## src/rtl/codec_cfg_sequencer_if.sv

```systemverilog
// codec_cfg_sequencer_if: I2C write-request handshake between the config sequencer and the I2C master
interface codec_cfg_sequencer_if;
  logic        i2c_start;
  logic [6:0]  i2c_dev;
  logic [15:0] i2c_addr;
  logic [7:0]  i2c_data;
  logic        i2c_busy;
  logic        i2c_done;
  logic        i2c_nack;
  modport master (output i2c_start, i2c_dev, i2c_addr, i2c_data, input i2c_busy, i2c_done, i2c_nack);
  modport slave (input i2c_start, i2c_dev, i2c_addr, i2c_data, output i2c_busy, i2c_done, i2c_nack);
endinterface

```

## src/rtl/codec_cfg_sequencer.sv

```systemverilog
// codec_cfg_sequencer: walks a register table after power-up and writes each entry over I2C; CODEC_CFG_RETRY_EN enables NACK retries
module codec_cfg_sequencer #(
  parameter int         NUM_REGS = 16,
  parameter logic [6:0] DEV_ADDR = 7'h3B,
  parameter int         PWR_WAIT = 1024,
  parameter int         TIMEOUT  = 65535
) (
  input  logic                  clk,
  input  logic                  reset,
  input  logic                  cfg_start,
  output logic [7:0]            tbl_idx,
  input  logic [23:0]           tbl_entry,
  codec_cfg_sequencer_if.master i2c,
  output logic                  busy,
  output logic                  cfg_done,
  output logic                  error,
  output logic [1:0]            retry_cnt
);
  typedef enum logic [2:0] {WAIT_PWR, FETCH, ISSUE, WAIT_DONE, NEXT, DONE, ERROR} state_t;
  state_t      state, state_n;
  logic [7:0]  idx_n;
  logic [1:0]  retry_q, retry_n;
  logic [31:0] pwr_cnt, pwr_n, to_cnt, to_n;
  logic [15:0] addr_q, addr_n;
  logic [7:0]  data_q, data_n;
  logic        ph, ph_n;
  // next-state and datapath updates; timeout is tested before i2c_done so it wins a tie
  always_comb begin
    state_n = state;
    idx_n = tbl_idx;
    retry_n = retry_q;
    pwr_n = pwr_cnt;
    to_n = to_cnt;
    addr_n = addr_q;
    data_n = data_q;
    ph_n = ph;
    case (state)
      WAIT_PWR:
        if (pwr_cnt == 32'(PWR_WAIT - 1)) begin
          state_n = FETCH;
          pwr_n = '0;
          ph_n = 1'b0;
        end else pwr_n = pwr_cnt + 32'd1;
      FETCH:
        if (ph) begin
          {addr_n, data_n} = tbl_entry;
          ph_n = 1'b0;
          state_n = ISSUE;
        end else ph_n = 1'b1;
      ISSUE:
        if (!i2c.i2c_busy) begin
          to_n = '0;
          state_n = WAIT_DONE;
        end
      WAIT_DONE:
        if (to_cnt == 32'(TIMEOUT - 1)) state_n = ERROR;
        else if (i2c.i2c_done && !i2c.i2c_nack) state_n = NEXT;
`ifdef CODEC_CFG_RETRY_EN
        else if (i2c.i2c_done) begin
          state_n = retry_q == 2'd3 ? ERROR : ISSUE;
          retry_n = retry_q == 2'd3 ? retry_q : retry_q + 2'd1;
        end
`else
        else if (i2c.i2c_done) state_n = ERROR;
`endif
        else to_n = to_cnt + 32'd1;
      NEXT: begin
        retry_n = '0;
        state_n = tbl_idx == 8'(NUM_REGS - 1) ? DONE : FETCH;
        idx_n = tbl_idx == 8'(NUM_REGS - 1) ? tbl_idx : tbl_idx + 8'd1;
      end
      default:
        if (cfg_start) begin
          state_n = WAIT_PWR;
          idx_n = '0;
          retry_n = '0;
          pwr_n = '0;
        end
    endcase
  end
  // state and datapath registers
  always_ff @(posedge clk) begin
    if (reset) begin
      state <= WAIT_PWR;
      tbl_idx <= '0;
      retry_q <= '0;
      pwr_cnt <= '0;
      to_cnt <= '0;
      addr_q <= '0;
      data_q <= '0;
      ph <= 1'b0;
    end else begin
      state <= state_n;
      tbl_idx <= idx_n;
      retry_q <= retry_n;
      pwr_cnt <= pwr_n;
      to_cnt <= to_n;
      addr_q <= addr_n;
      data_q <= data_n;
      ph <= ph_n;
    end
  end
  assign i2c.i2c_start = !reset && state == ISSUE && !i2c.i2c_busy;
  assign i2c.i2c_dev = DEV_ADDR;
  assign i2c.i2c_addr = reset ? '0 : addr_q;
  assign i2c.i2c_data = reset ? '0 : data_q;
  assign busy = reset || !(state == DONE || state == ERROR);
  assign cfg_done = !reset && state == DONE;
  assign error = !reset && state == ERROR;
  assign retry_cnt = reset ? '0 : retry_q;
endmodule

```

## src/flat_wrapper.sv

```systemverilog
// flat-port wrapper written by rule: the top's interface ports become plain ports
module codec_cfg_sequencer_flat 
#(
  parameter int         NUM_REGS = 16,
  parameter logic [6:0] DEV_ADDR = 7'h3B,
  parameter int         PWR_WAIT = 1024,
  parameter int         TIMEOUT  = 65535
)
  (clk, reset, cfg_start, tbl_idx, tbl_entry, busy, cfg_done, error, retry_cnt, i2c_i2c_start, i2c_i2c_dev, i2c_i2c_addr, i2c_i2c_data, i2c_i2c_busy, i2c_i2c_done, i2c_i2c_nack);
  codec_cfg_sequencer_if i2c_i ();
  input  logic clk;
  input  logic reset;
  input  logic cfg_start;
  output logic [7:0] tbl_idx;
  input  logic [23:0] tbl_entry;
  output logic busy;
  output logic cfg_done;
  output logic error;
  output logic [1:0] retry_cnt;
  output wire logic [$bits(i2c_i.i2c_start)-1:0] i2c_i2c_start;
  output wire logic [$bits(i2c_i.i2c_dev)-1:0] i2c_i2c_dev;
  output wire logic [$bits(i2c_i.i2c_addr)-1:0] i2c_i2c_addr;
  output wire logic [$bits(i2c_i.i2c_data)-1:0] i2c_i2c_data;
  input wire logic [$bits(i2c_i.i2c_busy)-1:0] i2c_i2c_busy;
  input wire logic [$bits(i2c_i.i2c_done)-1:0] i2c_i2c_done;
  input wire logic [$bits(i2c_i.i2c_nack)-1:0] i2c_i2c_nack;
  assign i2c_i2c_start = i2c_i.i2c_start;
  assign i2c_i2c_dev = i2c_i.i2c_dev;
  assign i2c_i2c_addr = i2c_i.i2c_addr;
  assign i2c_i2c_data = i2c_i.i2c_data;
  assign i2c_i.i2c_busy = i2c_i2c_busy;
  assign i2c_i.i2c_done = i2c_i2c_done;
  assign i2c_i.i2c_nack = i2c_i2c_nack;
  codec_cfg_sequencer #(.NUM_REGS(NUM_REGS), .DEV_ADDR(DEV_ADDR), .PWR_WAIT(PWR_WAIT), .TIMEOUT(TIMEOUT)) u_core (.clk(clk), .reset(reset), .cfg_start(cfg_start), .tbl_idx(tbl_idx), .tbl_entry(tbl_entry), .i2c(i2c_i), .busy(busy), .cfg_done(cfg_done), .error(error), .retry_cnt(retry_cnt));
endmodule
```

## config.mk

```make
export PLATFORM = asap7
export DESIGN_NAME = codec_cfg_sequencer_flat
export DESIGN_NICKNAME = d
export VERILOG_FILES = /design/src/rtl/codec_cfg_sequencer_if.sv /design/src/rtl/codec_cfg_sequencer.sv /design/src/flat_wrapper.sv
export SDC_FILE = /design/constraint.sdc
export NUM_CORES = 1
export LEC_CHECK = 0
export BUFFER_PORTS_ARGS = -buffer_cell BUFx2_ASAP7_75t_R
export CORE_MARGIN = 1.5
export CORE_UTILIZATION = 55
export CORNER = BC
export DETAILED_ROUTE_END_ITERATION = 16
export PLACE_DENSITY = 0.89
export SETUP_SLACK_MARGIN = 20.0
export SYNTH_ARGS = -nofsm -noshare
export SYNTH_HDL_FRONTEND = slang
export SYNTH_SLANG_ARGS = --single-unit
```

## constraint.sdc

```tcl
# times in ps, capacitances in fF
create_clock -name clk -period 650 [get_ports clk]
set_input_delay 32.5 -clock clk [delete_from_list [all_inputs] [get_ports clk]]
set_output_delay 32.5 -clock clk [all_outputs]
set_load 2 [all_outputs]
```

Yosys cells after proc, flatten, opt, wreduce, memory -nomap -nowiden
Index checks and enable logic that the tools add are counted.

operators by class
  add/subtract/negate cells = 3
  equal/unequal tests = 17
  mux-type cells = 28
  bitwise gates (word level) = 2
  reduce and logical (&&, ||, !) cells = 26

operator list
  cell                                                                     number
  32-bit two-way mux                                                       6
  32-bit one-hot mux with 2 select lines                                   2
  32-bit by 1-bit adder with 32-bit output, second input constant          2
  32-bit by 10-bit equality test with 1-bit output, second input constant  1
  32-bit by 16-bit equality test with 1-bit output, second input constant  1
  3-bit two-way mux                                                        8
  8-bit two-way mux                                                        3
  16-bit two-way mux                                                       1
  8-bit one-hot mux with 2 select lines                                    1
  3-bit one-hot mux with 5 select lines                                    1
  2-bit inequality test, second input constant                             5
  5-bit AND reduction                                                      2
  3-bit equality test, second input constant                               3
  8-bit by 1-bit adder with 8-bit output, second input constant            1
  8-bit by 4-bit equality test with 1-bit output, second input constant    1
  2-bit AND reduction                                                      4
  2-bit nonzero test                                                       4
  4-bit OR reduction                                                       2
  3-bit by 2-bit equality test with 1-bit output, second input constant    2
  6-bit nonzero test                                                       1
  1-bit logical AND                                                        5
  1-bit logical NOT                                                        4
  2-bit two-way mux                                                        2
  2-bit by 1-bit inequality test with 1-bit output, second input constant  2
  other kinds (9)                                                          12

storage, ports and cells
  register bits = 102
  input port bits = 30

Depth between registers and ports, before layout
  word-level depth = 5
  mapped depth = 9
  mapped depth without buffers = 6

Worst setup path before layout
No wires, ideal clock.

  path kind = reg2reg
  start = register u_core.to_cnt[2]
  end = register u_core.to_cnt[29]
  library setup time = 10.1 ps
  arrival = 235.4 ps
  data required time = 639.9 ps
  slack = 404.5 ps
  cell stages (with the launch flop) = 7
  path through = DFFHQNx1 > OR4x1 > OR5x1 > OR5x1 > OR3x1 > AO21x1 > OA211x2

between the ends
  cells in the longest elaborated chain, start to end = 5
  elaborated cells on any way between the ends = 8

ends and longest elaborated chain
  what                                      RTL line                   RTL
  start: declaration                        codec_cfg_sequencer.sv:23  logic [31:0] pwr_cnt, pwr_n, to_cnt, to_n;
  start signal: assignment                  codec_cfg_sequencer.sv:97  to_cnt <= to_n;
  32-bit by 1-bit adder with 32-bit output  codec_cfg_sequencer.sv:66  else to_n = to_cnt + 32'd1;
  32-bit two-way mux                        codec_cfg_sequencer.sv:64  else if (i2c.i2c_done) state_n = ERROR;
  32-bit two-way mux                        codec_cfg_sequencer.sv:57  else if (i2c.i2c_done && !i2c.i2c_nack) state_n = NEXT;
  32-bit two-way mux                        codec_cfg_sequencer.sv:56  if (to_cnt == 32'(TIMEOUT - 1)) state_n = ERROR;
  32-bit one-hot mux with 2 select lines    codec_cfg_sequencer.sv:37  case (state)

Parallel ways exist; a longest one is shown, timed or not. The select of a mux whose other input is x is not followed.
A chain may end at the register's enable or synchronous reset.

Worst setup path after layout
  start = register u_core.state[2]
  end = register u_core.pwr_cnt[20]

between the ends
  cells in the longest elaborated chain, start to end = 4
  elaborated cells on any way between the ends = 10

ends and longest elaborated chain
  what                                                                          RTL line                   RTL
  start: declaration                                                            codec_cfg_sequencer.sv:20  state_t state, state_n;
  start signal: assignment                                                      codec_cfg_sequencer.sv:93  state <= state_n;
  3-bit by 1-bit equality test with 1-bit output, or another cell as far along  codec_cfg_sequencer.sv:37
  4-bit OR reduction (no source line)                                           --
  1-bit NOT (no source line)                                                    --
  2-bit AND reduction (no source line)                                          --
  end signal: assignment                                                        codec_cfg_sequencer.sv:96  pwr_cnt <= pwr_n;
  end: declaration                                                              codec_cfg_sequencer.sv:23

Parallel ways exist; a longest one is shown, timed or not.

==> impl_metrics.py <==
metrics = {
    "outcome": {
        "outcome": "complete, no violations",
    },
    "timing": {
        "clock.fmax_mhz": 3380,
        "maxSlewHeadroom_pct": 46.0,
        "worstMarginPinSlew_ps": 173,
        "finClkSkew_ps": 3.45,
        "fin_crit_sh_pct": 45.5,
        "finalCriticalPeriod_ps": 296,
        "fin_tns_setup_ps": 0,
        "maxSlewViolCount": 0,
        "setup_viol": 0,
        "hold_violations": 0,
        "rsz0062_at_grt": "false",
    },
    "worst_hold_path": {
        "min_path_type": "primary input to flop",
    },
    "logic_synthesis": {
        "synthTopCellsByArea": "DFFHQNx1, OAI21x1, OR3x1",
        "syn_inst": 612,
        "netlist_area_sq_um": 78.1,
        "synth-seq-cells": 100,
        "syn_area_per_cell_sq_um": 0.128,
        "synth_top_area_cell": "DFFHQNx1",
        "ys_types": 33,
        "yosysSeqAreaShare_pct": 37.3,
        "synth.top_cell.area_share_pct": 37.3,
        "synth_warnings": 1,
    },
    "routing": {
        "first_pass_iters": 5,
        "routed_wl_mm": 1.52,
        "drtIter0Drc": 150,
        "vias_per_cell": 7.79,
        "drc": 0,
        "vias": 5820,
        "ant_nets": 0,
        "wl_per_cell_um": 2.03,
    },
    "cts": {
        "clockRootBuffer": "BUFx4",
        "cts_made_buffers": 9,
        "cts_setup_buffers": 0,
        "htreeDepth": 3,
        "cts.path.max_buffers": 2,
        "cts_tree": "done",
        "ctsResizeCount": 0,
        "cts.sinks": 100,
        "clk_pin_slew_ps": 22,
        "clk_latency_ps": 49,
    },
    "floorplan": {
        "io-pin-count": 75,
        "num_rows": 43,
        "initial_core_util_pct": 56.6,
        "core-area_sq_um": 138,
        "die_w_um": 14.9,
        "dieHeight_um": 14.9,
        "dieArea_sq_um": 223,
    },
    "finish": {
        "post-route-util_pct": 61.4,
        "final_cells": 747,
        "syn2layout_area_growth_pct": 8.42,
        "fill_cells": 628,
        "final_cell_mix": "DFFHQNx1, BUFx2, OR3x1",
        "finalNetCount": 688,
        "antennaDiodeCount": 0,
        "drive_gt1_share_pct": 31.9,
        "layout_commonest_cell": "DFFHQNx1",
    },
    "global_routing": {
        "gr-total-overflow": 0,
        "grt_pass1_vias": 5357,
        "grt.total_usage_pct": 8.03,
        "grt_max_degree": 49,
        "grt_pass1_wl_mm": 2.46,
    },
    "critical_path": {
        "reg2reg_slack_ps": 354,
        "end_kind": "flop",
        "cp_max_fo": 15,
        "arrival_ps": 339,
        "cp-start-kind": "flop",
        "required_ps": 693,
        "path_class": "flop to flop",
    },
    "placed_design": {
        "dp_hpwl_mm": 1.10,
        "port_buffers": 65,
        "routabilityCongestion": 0.541,
        "dp.cells": 726,
    },
    "power": {
        "total_power_uw": 521,
        "powerDensity_nw_per_um2": 6150,
        "leakagePower_nw": 51.8,
        "peakVddDrop_mv": 2.11,
    },
    "run": {
        "cap_viol_max_count": 0,
    },
}
## path summary, 6_finish.rpt
path                         to  cells after the start             start
max          u_core.pwr_cnt[20]                      6   u_core.state[2]
min            u_core.addr_q[7]                      2     tbl_entry[15]
max reg2reg  u_core.pwr_cnt[20]                      6   u_core.state[2]
min reg2reg    u_core.to_cnt[7]                      1  u_core.to_cnt[7]
## metal layers
layer | share of wire [%] | global-route usage (%) | wire length, um | vias to the layer above
M5 | 3.8 | 2.30 | 57 | 0
M4 | 8.3 | 1.87 | 126 | 83
M3 | 53 | 17.7 | 810 | 395
M2 | 34 | 16.8 | 523 | 3080
M1 | - | - | - | 2262
M6 | 0 | 0 | 0 | 0
M7 | 0 | 0 | 0 | -
## synthesized netlist by cell type
cell      count
AOI22x1       2
OR4x1        27
AND3x1       41
BUFx2        42
AO21x1       20
OR3x1        52
OA21x2       27
NAND3x1       2
AOI21x1       7
OR5x1        17
TIELOx1       1
BUFx6f        1
BUFx3         3
AND2x2       27
AND5x1        4
OA211x2      33
NOR2x1       38
OR2x2        18
AOI211x1      4
XNOR2x2       3
TIEHIx1       1
AO211x2       1
NAND2x2       1
INVx1        31
AND4x1       11
OAI21x1      40
AO33x2        1
NAND2x1      40
AO32x1        1
DFFHQNx1    100
NOR3x1        3
AO221x1       1
XOR2x2       12
## through the flow
step           worst slack, ps  hold slack [ps]  cell area [sq um]
5_1_grt                    347           0.0229               84.7
2_1_floorplan              404             38.1               78.4
4_1_cts                    359             1.07               84.2
6_report                   354             1.79               84.7
3_5_place_dp               355             40.3               82.4
3_3_place_gp               363             39.6               82.4
## logic make-up (layout without fill, tap and decap cells)
kind of cell    count (synthesis)  in the layout  share of synthesized area [%]
flops                         100            100                           37.3
other cells                     2              9                          0.112
simple gates                  281            281                           33.5
compound gates                137            137                           19.8
buf+inv                        77            119                           6.18
xor+xnor                       15             15                           3.08
## where the power goes
part | internal [mW] | leakage (nW) | total [mW] | switching [mW]
registers | 0.253 | 16.5 | 0.274 | 0.0212
logic | 0.0469 | 33.8 | 0.103 | 0.0561
clock network | 0.0699 | 1.50 | 0.144 | 0.0743
total | 0.369 | 51.8 | 0.521 | 0.152
## cell type report
class                      instances  area (sq um)  area share (%)
multi-input combinational        433          44.0            52.0
sequential                       100          29.2            34.4
timing repair buffer              74          5.42            6.40
tap                               86          2.51            2.96
clock buffer                      14          1.81            2.13
inverter                          31          1.36            1.60
tie                                9         0.394           0.465
## sequential cells by signal, indices dropped and copies added, names as in the netlist
register,flops
u_core.state,3
u_core.tbl_idx,8
u_core.pwr_cnt,32
u_core.data_q,8
u_core.addr_q,16
u_core.ph,1
u_core.to_cnt,32
## timing repair
item	in CTS	in global routing
hold buffers	0	7
setup endpoints to repair	0	0
endpoints found under the hold margin	0	7
## critical path, cell delays in order (launching register included)
cell and delay, ps:
DFFHQNx1 70, INVx1 36, AND3x1 34, OAI21x1 31, OR5x1 63, XOR2x2 34
AND2x2 14
No activity file was read; power rests on OpenSTA's default activity.
